<file path="src/rtl/tmds_pkg.sv">
// Shared TMDS definitions: symbol width, the four control tokens and the
// receive-side alignment FSM states.
package tmds_pkg;

  localparam int TMDS_W = 10;

  // Control tokens as they appear in the parallel word; bit 0 is sent first.
  localparam logic [TMDS_W-1:0] TOK_CTRL0 = 10'b1101010100;
  localparam logic [TMDS_W-1:0] TOK_CTRL1 = 10'b0010101011;
  localparam logic [TMDS_W-1:0] TOK_CTRL2 = 10'b0101010100;
  localparam logic [TMDS_W-1:0] TOK_CTRL3 = 10'b1010101011;

  typedef enum logic [1:0] {
    SEARCH = 2'd0,
    SETTLE = 2'd1,
    LOCKED = 2'd2
  } align_state_e;

  // Returns {is_token, c1, c0}; anything that is not a token is data.
  function automatic logic [2:0] tmds_token_lookup(input logic [TMDS_W-1:0] sym);
    case (sym)
      TOK_CTRL0: return 3'b100;
      TOK_CTRL1: return 3'b101;
      TOK_CTRL2: return 3'b110;
      TOK_CTRL3: return 3'b111;
      default:   return 3'b000;
    endcase
  endfunction

endpackage

</file>
<file path="src/rtl/tmds_decoder_if.sv">
// One TMDS lane between deserializer/sync recovery (master) and decoder (slave).
// Carries the symbol stream, decoded pixel/control output and alignment status.
interface tmds_decoder_if;

  logic                        i_valid;
  logic [tmds_pkg::TMDS_W-1:0] i_symbol;
  logic                        o_valid;
  logic                        o_de;
  logic [7:0]                  o_data;
  logic [1:0]                  o_ctrl;
  logic                        o_locked;
  logic                        o_bitslip;

  modport master (
    output i_valid, i_symbol,
    input  o_valid, o_de, o_data, o_ctrl, o_locked, o_bitslip
  );

  modport slave (
    input  i_valid, i_symbol,
    output o_valid, o_de, o_data, o_ctrl, o_locked, o_bitslip
  );

endinterface

</file>
<file path="src/rtl/tmds_align_fsm.sv">
// Word-alignment tracker: counts control-token runs, requests bit-slips, reports lock.
// locked/bitslip registered on the edge that samples the deciding symbol; no backpressure.
module tmds_align_fsm
  import tmds_pkg::*;
#(
  parameter int p_search_window = 2048,
  parameter int p_lock_run      = 8,
  parameter int p_slip_settle   = 16
) (
  input  logic i_clk_pixel,
  input  logic i_rst,
  input  logic sym_vld,
  input  logic sym_tok,
  output logic locked,
  output logic bitslip
);

  localparam int WIN_W = $clog2(p_search_window + 1);
  localparam int RUN_W = $clog2(p_lock_run + 1);
  localparam int SET_W = $clog2(p_slip_settle + 1);

  localparam logic [WIN_W-1:0] WIN_LAST = WIN_W'(p_search_window - 1);
  localparam logic [RUN_W-1:0] RUN_MAX  = RUN_W'(p_lock_run);
  localparam logic [RUN_W-1:0] RUN_QUAL = RUN_W'(p_lock_run - 1);
  localparam logic [SET_W-1:0] SET_LAST = SET_W'(p_slip_settle - 1);

  align_state_e     state, state_nxt;
  logic [WIN_W-1:0] win_cnt, win_cnt_nxt;
  logic [RUN_W-1:0] run_cnt, run_cnt_nxt;
  logic [SET_W-1:0] settle_cnt, settle_cnt_nxt;
  logic             bitslip_nxt;
  logic             tok_vld;
  logic             dat_vld;
  logic             qualify;
  logic             expire;
  logic             settle_done;

  always_comb begin
    tok_vld     = sym_vld & sym_tok;
    dat_vld     = sym_vld & ~sym_tok;
    // A token arriving with the counter one short of (or at) saturation
    // completes a run; it also beats a simultaneous window expiry.
    qualify     = tok_vld && (run_cnt >= RUN_QUAL);
    expire      = sym_vld && !qualify && (win_cnt == WIN_LAST);
    settle_done = (settle_cnt == SET_LAST);
  end

  always_comb begin
    state_nxt   = state;
    bitslip_nxt = 1'b0;
    case (state)
      SEARCH: begin
        if (qualify) begin
          state_nxt = LOCKED;
        end else if (expire) begin
          state_nxt   = SETTLE;
          bitslip_nxt = 1'b1;
        end
      end
      SETTLE: begin
        if (settle_done) begin
          state_nxt = SEARCH;
        end
      end
      LOCKED: begin
        if (expire) begin
          state_nxt = SEARCH;
        end
      end
      default: state_nxt = SEARCH;
    endcase
  end

  always_comb begin
    run_cnt_nxt    = run_cnt;
    win_cnt_nxt    = win_cnt;
    settle_cnt_nxt = '0;

    if (state == SETTLE || state_nxt == SETTLE) begin
      run_cnt_nxt = '0;
    end else if (tok_vld && run_cnt != RUN_MAX) begin
      run_cnt_nxt = run_cnt + 1'b1;
    end else if (dat_vld) begin
      run_cnt_nxt = '0;
    end

    if (state == SETTLE || state_nxt != state || qualify) begin
      win_cnt_nxt = '0;
    end else if (sym_vld) begin
      win_cnt_nxt = win_cnt + 1'b1;
    end

    if (state == SETTLE && !settle_done) begin
      settle_cnt_nxt = settle_cnt + 1'b1;
    end
  end

  always_ff @(posedge i_clk_pixel or posedge i_rst) begin
    if (i_rst) begin
      state      <= SEARCH;
      win_cnt    <= '0;
      run_cnt    <= '0;
      settle_cnt <= '0;
      locked     <= 1'b0;
      bitslip    <= 1'b0;
    end else begin
      state      <= state_nxt;
      win_cnt    <= win_cnt_nxt;
      run_cnt    <= run_cnt_nxt;
      settle_cnt <= settle_cnt_nxt;
      locked     <= (state_nxt == LOCKED);
      bitslip    <= bitslip_nxt;
    end
  end

endmodule

</file>
<file path="src/rtl/tmds_decoder.sv">
// One-lane TMDS receive decoder with word alignment via tmds_align_fsm.
// Two-cycle decode pipeline, one symbol per cycle, no backpressure.
module tmds_decoder
  import tmds_pkg::*;
#(
  parameter int p_search_window = 2048,
  parameter int p_lock_run      = 8,
  parameter int p_slip_settle   = 16
) (
  input  logic           i_clk_pixel,
  input  logic           i_rst,
  tmds_decoder_if.slave  lane
);

  logic       in_tok;
  logic [1:0] in_ctrl;
  logic [7:0] in_d;
  logic       locked;
  logic       bitslip;

  logic       s1_vld;
  logic       s1_tok;
  logic [1:0] s1_ctrl;
  logic [7:0] s1_d;
  logic       s1_xor_sel;
  logic [7:0] s1_dec;

  logic       out_vld;
  logic       out_de;
  logic [7:0] out_dat;
  logic [1:0] out_ctrl;

  always_comb begin
    {in_tok, in_ctrl} = tmds_token_lookup(lane.i_symbol);
    in_d              = lane.i_symbol[9] ? ~lane.i_symbol[7:0] : lane.i_symbol[7:0];
  end

  tmds_align_fsm #(
    .p_search_window (p_search_window),
    .p_lock_run      (p_lock_run),
    .p_slip_settle   (p_slip_settle)
  ) u_align (
    .i_clk_pixel (i_clk_pixel),
    .i_rst       (i_rst),
    .sym_vld     (lane.i_valid),
    .sym_tok     (in_tok),
    .locked      (locked),
    .bitslip     (bitslip)
  );

  // Only symbols accepted while already locked enter the pipeline.
  always_ff @(posedge i_clk_pixel or posedge i_rst) begin
    if (i_rst) begin
      s1_vld     <= 1'b0;
      s1_tok     <= 1'b0;
      s1_ctrl    <= '0;
      s1_d       <= '0;
      s1_xor_sel <= 1'b0;
    end else begin
      s1_vld <= lane.i_valid & locked;
      if (lane.i_valid) begin
        s1_tok     <= in_tok;
        s1_ctrl    <= in_ctrl;
        s1_d       <= in_d;
        s1_xor_sel <= lane.i_symbol[8];
      end
    end
  end

  always_comb begin
    s1_dec    = '0;
    s1_dec[0] = s1_d[0];
    for (int i = 1; i < 8; i++) begin
      s1_dec[i] = s1_xor_sel ? (s1_d[i] ^ s1_d[i-1]) : ~(s1_d[i] ^ s1_d[i-1]);
    end
  end

  // o_ctrl only moves on tokens so downstream sync recovery sees a stable value.
  always_ff @(posedge i_clk_pixel or posedge i_rst) begin
    if (i_rst) begin
      out_vld  <= 1'b0;
      out_de   <= 1'b0;
      out_dat  <= '0;
      out_ctrl <= '0;
    end else begin
      out_vld <= s1_vld;
      if (s1_vld) begin
        out_de  <= ~s1_tok;
        out_dat <= s1_tok ? 8'h00 : s1_dec;
        if (s1_tok) begin
          out_ctrl <= s1_ctrl;
        end
      end
    end
  end

  assign lane.o_valid   = out_vld;
  assign lane.o_de      = out_de;
  assign lane.o_data    = out_dat;
  assign lane.o_ctrl    = out_ctrl;
  assign lane.o_locked  = locked;
  assign lane.o_bitslip = bitslip;

endmodule
</file>
<file path="src/flat_wrapper.sv">
// flat-port wrapper written by rule: the top's interface ports become plain ports
module tmds_decoder_flat import tmds_pkg::*;
#(
  parameter int p_search_window = 2048,
  parameter int p_lock_run      = 8,
  parameter int p_slip_settle   = 16
)
  (i_clk_pixel, i_rst, lane_i_valid, lane_i_symbol, lane_o_valid, lane_o_de, lane_o_data, lane_o_ctrl, lane_o_locked, lane_o_bitslip);
  tmds_decoder_if lane_i ();
  input  logic i_clk_pixel;
  input  logic i_rst;
  input wire logic [$bits(lane_i.i_valid)-1:0] lane_i_valid;
  input wire logic [$bits(lane_i.i_symbol)-1:0] lane_i_symbol;
  output wire logic [$bits(lane_i.o_valid)-1:0] lane_o_valid;
  output wire logic [$bits(lane_i.o_de)-1:0] lane_o_de;
  output wire logic [$bits(lane_i.o_data)-1:0] lane_o_data;
  output wire logic [$bits(lane_i.o_ctrl)-1:0] lane_o_ctrl;
  output wire logic [$bits(lane_i.o_locked)-1:0] lane_o_locked;
  output wire logic [$bits(lane_i.o_bitslip)-1:0] lane_o_bitslip;
  assign lane_i.i_valid = lane_i_valid;
  assign lane_i.i_symbol = lane_i_symbol;
  assign lane_o_valid = lane_i.o_valid;
  assign lane_o_de = lane_i.o_de;
  assign lane_o_data = lane_i.o_data;
  assign lane_o_ctrl = lane_i.o_ctrl;
  assign lane_o_locked = lane_i.o_locked;
  assign lane_o_bitslip = lane_i.o_bitslip;
  tmds_decoder #(.p_search_window(p_search_window), .p_lock_run(p_lock_run), .p_slip_settle(p_slip_settle)) u_core (.i_clk_pixel(i_clk_pixel), .i_rst(i_rst), .lane(lane_i));
endmodule
</file>
<file path="config.mk">
export PLATFORM = ihp-sg13g2
export DESIGN_NAME = tmds_decoder_flat
export DESIGN_NICKNAME = d
export VERILOG_FILES = /design/src/rtl/tmds_pkg.sv /design/src/rtl/tmds_decoder_if.sv /design/src/rtl/tmds_align_fsm.sv /design/src/rtl/tmds_decoder.sv /design/src/flat_wrapper.sv
export SDC_FILE = /design/constraint.sdc
export NUM_CORES = 1
export LEC_CHECK = 0
export BUFFER_PORTS_ARGS = -buffer_cell sg13g2_buf_2
export CAP_MARGIN = 20
export CORE_ASPECT_RATIO = 1.2
export CORE_MARGIN = 22
export CORE_UTILIZATION = 50
export CTS_CLUSTER_SIZE = 7
export DETAILED_ROUTE_END_ITERATION = 10
export PLACE_DENSITY = 0.71
export SYNTH_ARGS = -nofsm -noshare
export SYNTH_HDL_FRONTEND = slang
export SYNTH_HIERARCHICAL = 1
export SYNTH_SLANG_ARGS = --single-unit
</file>
<file path="constraint.sdc">
create_clock -name i_clk_pixel -period 1.6 [get_ports i_clk_pixel]
set_input_delay 0 -clock i_clk_pixel [delete_from_list [all_inputs] [get_ports i_clk_pixel]]
set_output_delay 0 -clock i_clk_pixel [all_outputs]
set_load 0.01 [all_outputs]
</file>
==> flow_summary.toml, run 1 <==
[detailed_routing]
totalWireLength_um = 6880
wl_per_cell_um = 22.1
vias = 1934
first_iter_violations = 129
dr.pass1.iters = 4
drt.antenna.violating_nets = 0
vias_per_cell = 6.20
drc = 0

[placed_design]
port_buffers = 26
gp_congestion = 0.492
hpwl_um = 5160
dp_cells = 289
placed_area_um2 = 4730

[clocking]
clk_latency_ps = 230
clkTransAtPathRegs_ps = 50
cts_made_buffers = 9
root_buffer = "buf_4"
cts_tree = "built"
h-tree-depth = 3
cts.repair.resized = 0
clkSinkCount = 49
clockBufferDepth = 2

[sta]
post-route-min-period_ps = 1410
relSlewSlack_pct = 91.3
grt_setup_unrepaired = "no"
hold_viol_final = 0
worst_pin_slew_ps = 218
setup_tns_ps = 0
setup_viol = 0
clock_skew_ps = 4.76
drv_fanout = 0
fmax_ghz = 0.708
period_share_pct = 88.3
drv_slew = 0
holdWs_ps = 11.4

[global_route]
grt_pass1_vias = 1864
busiest_layer = "Metal2"
antenna_found_initial = 0
use_metal2_pct = 14.4
grt_use_metal4_pct = 0.198
grt_overflow = 0
grt_max_degree = 9
metal3_usage_pct = 7.10
grtUsageTotal_pct = 5.15
grt_pass1_wl_um = 11200

[die]
dieArea_um2 = 19100
die_w_um = 130
rows = 27
tapCellCount = 0
core-area_um2 = 8770
die_h_um = 147
floorplan.initialDensity_pct = 50.7
pin_count = 27

[power_and_ir_drop]
totalPowerFinal_mw = 2.48
p_leak_nw = 256
power_density_nw_per_um2 = 495
peakVddDrop_uv = 7800

[worst_setup_path]
crit_fanout = 8
critical_path_class = "in2reg"
crit_required_ps = 1710
crit_path_start_kind = "input port"
reg2reg_from = "u_core/u_align/win_cnt[1]"
crit_start = "lane_i_symbol[5]"
cp-end-kind = "flop"
arrival_ps = 1520

[yosys]
avgSynthCellArea_um2 = 17.4
synth.distinct_cells = 29
syn_inst = 255
synthesis.nets = 268
yosysWarnings = 5
seq_area_frac_synth_pct = 54.0
syn_area_um2 = 4440
ys_ff_latch = 49

[final_layout]
syn_to_final_growth_pct = 12.9
drive_above_1_share_pct = 13.5
final-seq-area_um2 = 2400
num-fill-cells = 485
nets = 320
multi_input_area_um2 = 1890
instances_no_fill = 312
final_area_um2 = 5020
antenna_cells = 0

[hold_path]
min_from = "lane_i_symbol[7]"
min_path_type = "in2reg"

[run_status]
status = "completed"

[job]
max-cap-violations = 0
[cell usage after synthesis (all sizes together)]
library cell | count | share of area (%)
a21o | 3 | 0.86
a21oi | 17 | 3.5
a22oi | 4 | 0.98
and2 | 3 | 0.61
and3 | 3 | 0.86
and4 | 2 | 0.65
buf | 9 | 1.6
dfrbpq | 49 | 54
inv | 15 | 1.8
mux2 | 6 | 2.5
nand2 | 19 | 3.2
nand2b | 15 | 3.2
nand3 | 18 | 3.7
nand3b | 2 | 0.57
nand4 | 6 | 1.5
nor2 | 21 | 3.4
nor2b | 5 | 1.0
nor3 | 4 | 0.82
nor4 | 6 | 2.0
o21ai | 19 | 3.9
or2 | 1 | 0.20
or4 | 1 | 0.33
xnor2 | 23 | 7.5
xor2 | 4 | 1.3
[kinds of logic (layout without fill, tap and decap cells)]
logic type,after synthesis,after routing,synth area share [%]
and+or+nand+nor,106,106,22.0
DFF,49,49,54.0
AOI/OAI and AO/OA,43,43,9.19
xor gates and xnor gates,27,27,8.82
buffers and inverters,24,81,3.47
muxes,6,6,2.49
[registers in the layout (all words and copies together) (netlist names)]
register,flops
u_core/u_align/run_cnt,4
u_core/u_align/settle_cnt,5
u_core/s1_tok,1
u_core/s1_d,8
u_core/s1_ctrl,2
u_core/lane.o_de,1
u_core/lane.o_ctrl,2
u_core/lane.o_data,8
u_core/s1_xor_sel,1
u_core/u_align/locked,1
u_core/u_align/win_cnt,12
u_core/u_align/bitslip,1
u_core/u_align/state,1
u_core/lane.o_valid,1
u_core/s1_vld,1
[critical path, stage by stage]
cell,delay (ps)
dlygate4sd3_1,360
buf_2,90
nand2b_1,110
nor4_2,190
a21o_1,210
a21oi_1,100
a21o_1,170
buf_1,150
nand4_1,70
nand3_1,80
[cell usage in the layout (no fill, tap or decap), types with 3 or more instances in the layout]
cell           instances
nand2_1               18
nor2b_1                5
xnor2_1               23
buf_4                  9
nand3_1               18
nor2_1                21
xor2_1                 4
nand4_1                6
dfrbpq_1              49
dlygate4sd3_1          7
mux2_1                 5
and2_1                 3
and3_1                 3
buf_1                 15
inv_1                 22
a22oi_1                4
a21o_1                 3
buf_2                 28
o21ai_1               19
nor4_1                 4
nor3_1                 4
nand2b_1              14
a21oi_1               17
[report_power, final]
| part | total [mW] | switching, mW | internal, mW |
|---|---|---|---|
| clock | 0.488 | 0.267 | 0.220 |
| sequential | 1.79 | 0.0527 | 1.74 |
| combinational | 0.202 | 0.0997 | 0.102 |
[routing by layer]
layer | vias to the layer above | routed length (µm)
Metal1 | 1018 | -
Metal4 | 0 | 365
Metal2 | 857 | 3900
Metal5 | - | 0
Metal3 | 59 | 2620
[layout make-up]
class | instances | share of cell area (%)
clock inverter | 7 | 0.760
multi-input combinational | 182 | 37.6
sequential | 49 | 47.9
clock buffer | 9 | 2.60
inverter | 15 | 1.63
timing repair buffer | 50 | 9.52
[worst paths after layout]
check                                       endpoint  slack (ps)  cells after the start
max in group asynchronous    u_core/u_align/state[0]        1190                      3
min                                   u_core/s1_d[7]          10                      3
max                        u_core/u_align/win_cnt[4]         190                     10
min in group asynchronous             u_core/s1_d[7]          70                      2
min reg2reg                      u_core/lane.o_valid         260                      0
max reg2reg                u_core/u_align/win_cnt[6]         370                      5
[per-stage QoR]
| stage | worst slack, ps | util [%] |
|---|---|---|
| floorplan | 558 | - |
| global placement | 347 | 54.0 |
| detailed placement | 319 | 54.0 |
| CTS | 226 | 57.0 |
| global route | 110 | 57.2 |
| finish | 188 | 57.2 |
[repair_timing]
item | 4_1_cts | 5_1_grt
setup buffers | 0 | 0
hold buffers | 6 | 1
endpoints found under the hold margin | 5 | 1
No activity file was read; power rests on OpenSTA's default activity.
==> run 2: changes to the inputs <==
- CORE_UTILIZATION: 50 -> 45
- PLACE_DENSITY: 0.71 -> 0.65
- RECOVER_POWER: unset -> 25
==> flow_summary.toml, run 2 (synthesis results as in run 1) <==
[clocking]
postCtsSetupBuffers = 0
root_buffer = "buf_4"
clkTransAtPathRegs_ps = 50
cts.repair.resized = 0
cts_hold_buffers = 7
clkSinkCount = 49
cts_made_buffers = 9
cts_tree = "built"
h-tree-depth = 3
clockBufferDepth = 2
clk_latency_ps = 240

[global_route]
grt_pass1_wl_um = 11000
grt_overflow = 0
grtUsageTotal_pct = 4.78
antenna_found_initial = 0
grt_pass1_vias = 1814
grt_max_degree = 9

[job]
max-cap-violations = 0

[worst_setup_path]
cp-end-kind = "flop"
path_buf_inv = 3
crit_family = "buffers and inverters"
worstReg2RegEnd = "u_core/u_align/win_cnt[1]"
r2r_slack_ps = 390
arrival_ps = 1510
reg2reg_from = "u_core/u_align/win_cnt[3]"
crit_fanout = 7
critPathSlowestCell = "dlygate4sd3_1"
crit_cells = 10
crit_path_start_kind = "input port"
critical_path_class = "in2reg"
path_cells = "dlygate4sd3_1 > buf_2 > nand2b_1 > nor4_2 > a21o_1 > a21oi_1 > a21o_1 > buf_1 > nand2_1 > nor2_1"
crit_required_ps = 1720
timing.critical_path.mode_cell = "a21o_1"
cpPeakStageDelay_ps = 370
r2r_cells = 6

[final_layout]
nets = 322
largest_reg_flops = 12
regMostFlops = "u_core/u_align/win_cnt"
drive_above_1_share_pct = 12.4
num-fill-cells = 538
antenna_cells = 0
syn_to_final_growth_pct = 13.1
mostFrequentLayoutCells = "dfrbpq_1 (49), buf_2 (25), xnor2_1 (23)"
layout_commonest_cell = "dfrbpq_1"

[sta]
setup_viol = 0
drv_slew = 0
drv_fanout = 0
clock_skew_ps = 8.63
grt_setup_unrepaired = "no"
setup_tns_ps = 0
worst_pin_slew_ps = 229
hold_viol_final = 0
period_share_pct = 87.1
relSlewSlack_pct = 90.9
holdWs_ps = 12.2
fmax_ghz = 0.718
post-route-min-period_ps = 1390

[detailed_routing]
first_iter_violations = 116
totalWireLength_um = 6840
wl_metal4_um = 178
vias_per_cell = 5.96
wl_per_cell_um = 21.8
wl_metal2_um = 3820
drc = 0
wl_metal3_um = 2840
vias = 1873
drt.antenna.violating_nets = 0
dr.pass1.iters = 4

[die]
floorplan.initialDensity_pct = 46.5
tapCellCount = 0
pin_count = 27
die_h_um = 153
dieArea_um2 = 20600
rows = 28
die_w_um = 135
core-area_um2 = 9550

[power_and_ir_drop]
power_density_nw_per_um2 = 496
pwr-share-comb_pct = 8.0
peakVddDrop_uv = 5410
p_sw_mw = 0.429
internal-power_mw = 2.06
pwr-share-clk_pct = 19.8
p_leak_nw = 305
seqPwrFrac_pct = 72.2
swShare_pct = 17.2

[hold_path]
min_path_type = "in2reg"
min_from = "lane_i_symbol[1]"
hold_depth = 3
holdPathEnd = "u_core/s1_d[1]"

[placed_design]
port_buffers = 26
hpwl_um = 5040
gp_congestion = 0.472

[run_status]
status = "completed"
run 2: cell count changes in the layout (fill, tap and decap cells not counted), sizes merged:
cell	previous run	this run
buf	52	54
run 2: final cells by class:
class                      instances  area (µm²)  area share [%]
clock buffer                       9         131            2.60
clock inverter                     7        38.1           0.758
inverter                          15        81.6            1.63
multi-input combinational        182        1890            37.6
sequential                        49        2400            47.8
timing repair buffer              52         486            9.68
run 2: worst max-delay path by stage:
stage	to	startpoint	slack, ps
floorplan	u_core/u_align/run_cnt[0]	u_core/u_align/win_cnt[1]	560
global placement	u_core/u_align/win_cnt[9]	lane_i_symbol[5]	400
detailed placement	u_core/u_align/win_cnt[8]	lane_i_symbol[5]	360
CTS	u_core/u_align/win_cnt[9]	lane_i_symbol[5]	230
global route	u_core/u_align/win_cnt[9]	lane_i_symbol[5]	100
finish	u_core/u_align/win_cnt[9]	lane_i_symbol[5]	210
run 2: per-layer routing:
metal | up-vias | GRT usage, % | part of all wire (%)
Metal5 | - | 0 | 0
Metal4 | 0 | 0 | 2.6
Metal3 | 42 | 6.94 | 41
Metal2 | 810 | 12.8 | 56
Metal1 | 1021 | - | -
run 2: worst reg2reg max path, stage delays in order, from the launching register on:
cell      delay, ps
dfrbpq_1        240
nand4_1         170
or4_1           280
buf_1           150
buf_1           120
nand4_1          60
nand3_1          70
run 2: metrics by stage:
stage	instance area (µm²)	setup WS (ps)	instances	utilization, %	total power, mW
after floorplan	4440	558	255	-	1.95
after global placement	4740	398	291	49.7	2.00
after detailed placement	4740	357	291	49.7	2.01
after CTS	5030	230	314	52.6	2.51
after global routing	5020	102	314	52.6	2.58
final	5020	207	314	52.6	2.49
run 2: power by group through the flow:
stage	combinational [mW]	clock, mW	sequential, mW
after global placement	0.186	0	1.82
after floorplan	0.145	0	1.80
after detailed placement	0.186	0	1.82
final	0.199	0.493	1.80
after CTS	0.199	0.511	1.80
after global routing	0.221	0.552	1.80
==> run 3: changes to the inputs <==
- clock period: 1.6 -> 1.3 ns (I/O delays scaled with it)
==> flow_summary.toml, run 3 (synthesis results as in run 1) <==
[worst_setup_path]
arrival_ps = 1300
critPathSlowestCell = "or4_1"
crit_required_ps = 1420
cp-end-kind = "flop"
crit_fanout = 8
crit_path_start_kind = "flop"
cpPeakStageDelay_ps = 250
r2r_cells = 6
path_cells = "nand4_1 > or4_1 > buf_1 > buf_1 > nand3_1 > nand3_1"
critical_path_class = "reg2reg"

[clocking]
clkTransAtPathRegs_ps = 50
cts.repair.resized = 0
clk_latency_ps = 230
cts_tree = "built"
h-tree-depth = 3
root_buffer = "buf_4"
clockBufferDepth = 2
cts_made_buffers = 9
clkSinkCount = 49

[final_layout]
layout_commonest_cell = "dfrbpq_1"
final_area_um2 = 5030
largest_reg_flops = 12
multi_input_area_um2 = 1890
drive_above_1_share_pct = 12.3
mostFrequentLayoutCells = "dfrbpq_1 (49), buf_1 (25), buf_2 (25)"
num-fill-cells = 557
regMostFlops = "u_core/u_align/win_cnt"
syn_to_final_growth_pct = 13.2
utilization_pct = 52.6
nets = 325
antenna_cells = 0
final-seq-area_um2 = 2400

[power_and_ir_drop]
totalPowerFinal_mw = 3.07
peakVddDrop_uv = 6880
p_leak_nw = 301
power_density_nw_per_um2 = 610

[sta]
clock_skew_ps = 5.68
holdWs_ps = 15.4
post-route-min-period_ps = 1180
grt_setup_unrepaired = "no"
relSlewSlack_pct = 88.4
fmax_ghz = 0.847
worst_pin_slew_ps = 290
drv_slew = 0
drv_fanout = 0
setup_viol = 0
period_share_pct = 90.9
setup_tns_ps = 0
hold_viol_final = 0

[die]
rows = 28
die_w_um = 135
core-area_um2 = 9550
die_h_um = 153
floorplan.initialDensity_pct = 46.5
dieArea_um2 = 20600
pin_count = 27
tapCellCount = 0

[detailed_routing]
wl_metal2_um = 4070
dr.pass1.iters = 4
first_iter_violations = 75
wl_per_cell_um = 22.4
wl_metal4_um = 176
wl_metal3_um = 2860
drt.antenna.violating_nets = 0
vias_per_cell = 6.03
totalWireLength_um = 7110
drc = 0
vias = 1910

[hold_path]
min_path_type = "in2reg"
hold_depth = 3

[placed_design]
port_buffers = 26
hpwl_um = 5440
gp_congestion = 0.473
placed_area_um2 = 4780

[global_route]
antenna_found_initial = 0
grt_pass1_wl_um = 11700
grt_max_degree = 9
grtUsageTotal_pct = 5.07
grt_overflow = 0
grt_pass1_vias = 1955

[run_status]
status = "completed"

[job]
max-cap-violations = 0
==> run 3: final cells by class <==
type | instances | area share (%)
Sequential cell | 49 | 47.7
Multi-Input combinational cell | 182 | 37.5
Inverter | 15 | 1.62
Timing Repair Buffer | 55 | 9.74
Clock buffer | 9 | 2.60
Clock inverter | 7 | 0.758
==> run 3: worst paths after layout <==
check / from / to / slack [ps]
hold / removal: lane_i_symbol[1] / u_core/s1_d[1] / 20
setup / recovery: u_core/u_align/win_cnt[3] / u_core/u_align/win_cnt[5] / 120
hold reg to reg: u_core/s1_vld / u_core/lane.o_valid / 270
max in group asynchronous: i_rst / u_core/u_align/win_cnt[2] / 870
setup reg to reg: u_core/u_align/win_cnt[3] / u_core/u_align/win_cnt[5] / 120
min in group asynchronous: i_rst / u_core/u_align/settle_cnt[0] / 130
==> run 3: repair_timing <==
action,4_1_cts,5_1_grt
setup buffers,0,0
hold endpoints to repair,3,2
hold buffers,3,2
==> run 3: metrics by stage <==
| step | setup WS [ps] | instances |
|---|---|---|
| finish | 119 | 317 |
| global route | 33.1 | 317 |
| CTS | 116 | 315 |
| detailed placement | 43.2 | 296 |
| global placement | 92.8 | 296 |
| floorplan | 258 | 255 |
==> run 3: report_power, final <==
part / internal, mW / switching (mW)
logic: 0.129 / 0.142
clock network: 0.271 / 0.332
registers: 2.14 / 0.0543
total: 2.54 / 0.528
==> run 3: routing by layer <==
layer   global-route usage [%]  up-vias  part of all wire, %
Metal2                    13.8      844                   57
Metal5                       0        -                    0
Metal3                    7.20       36                   40
Metal4                       0        0                  2.5
Metal1                       -     1030                    -
==> run 3: critical path, delay by kind of cell (launching register included) <==
kind                   cells  cell delay (ps)
and+or+nand+nor            4              550
DFF                        1              240
buffers and inverters      2              280
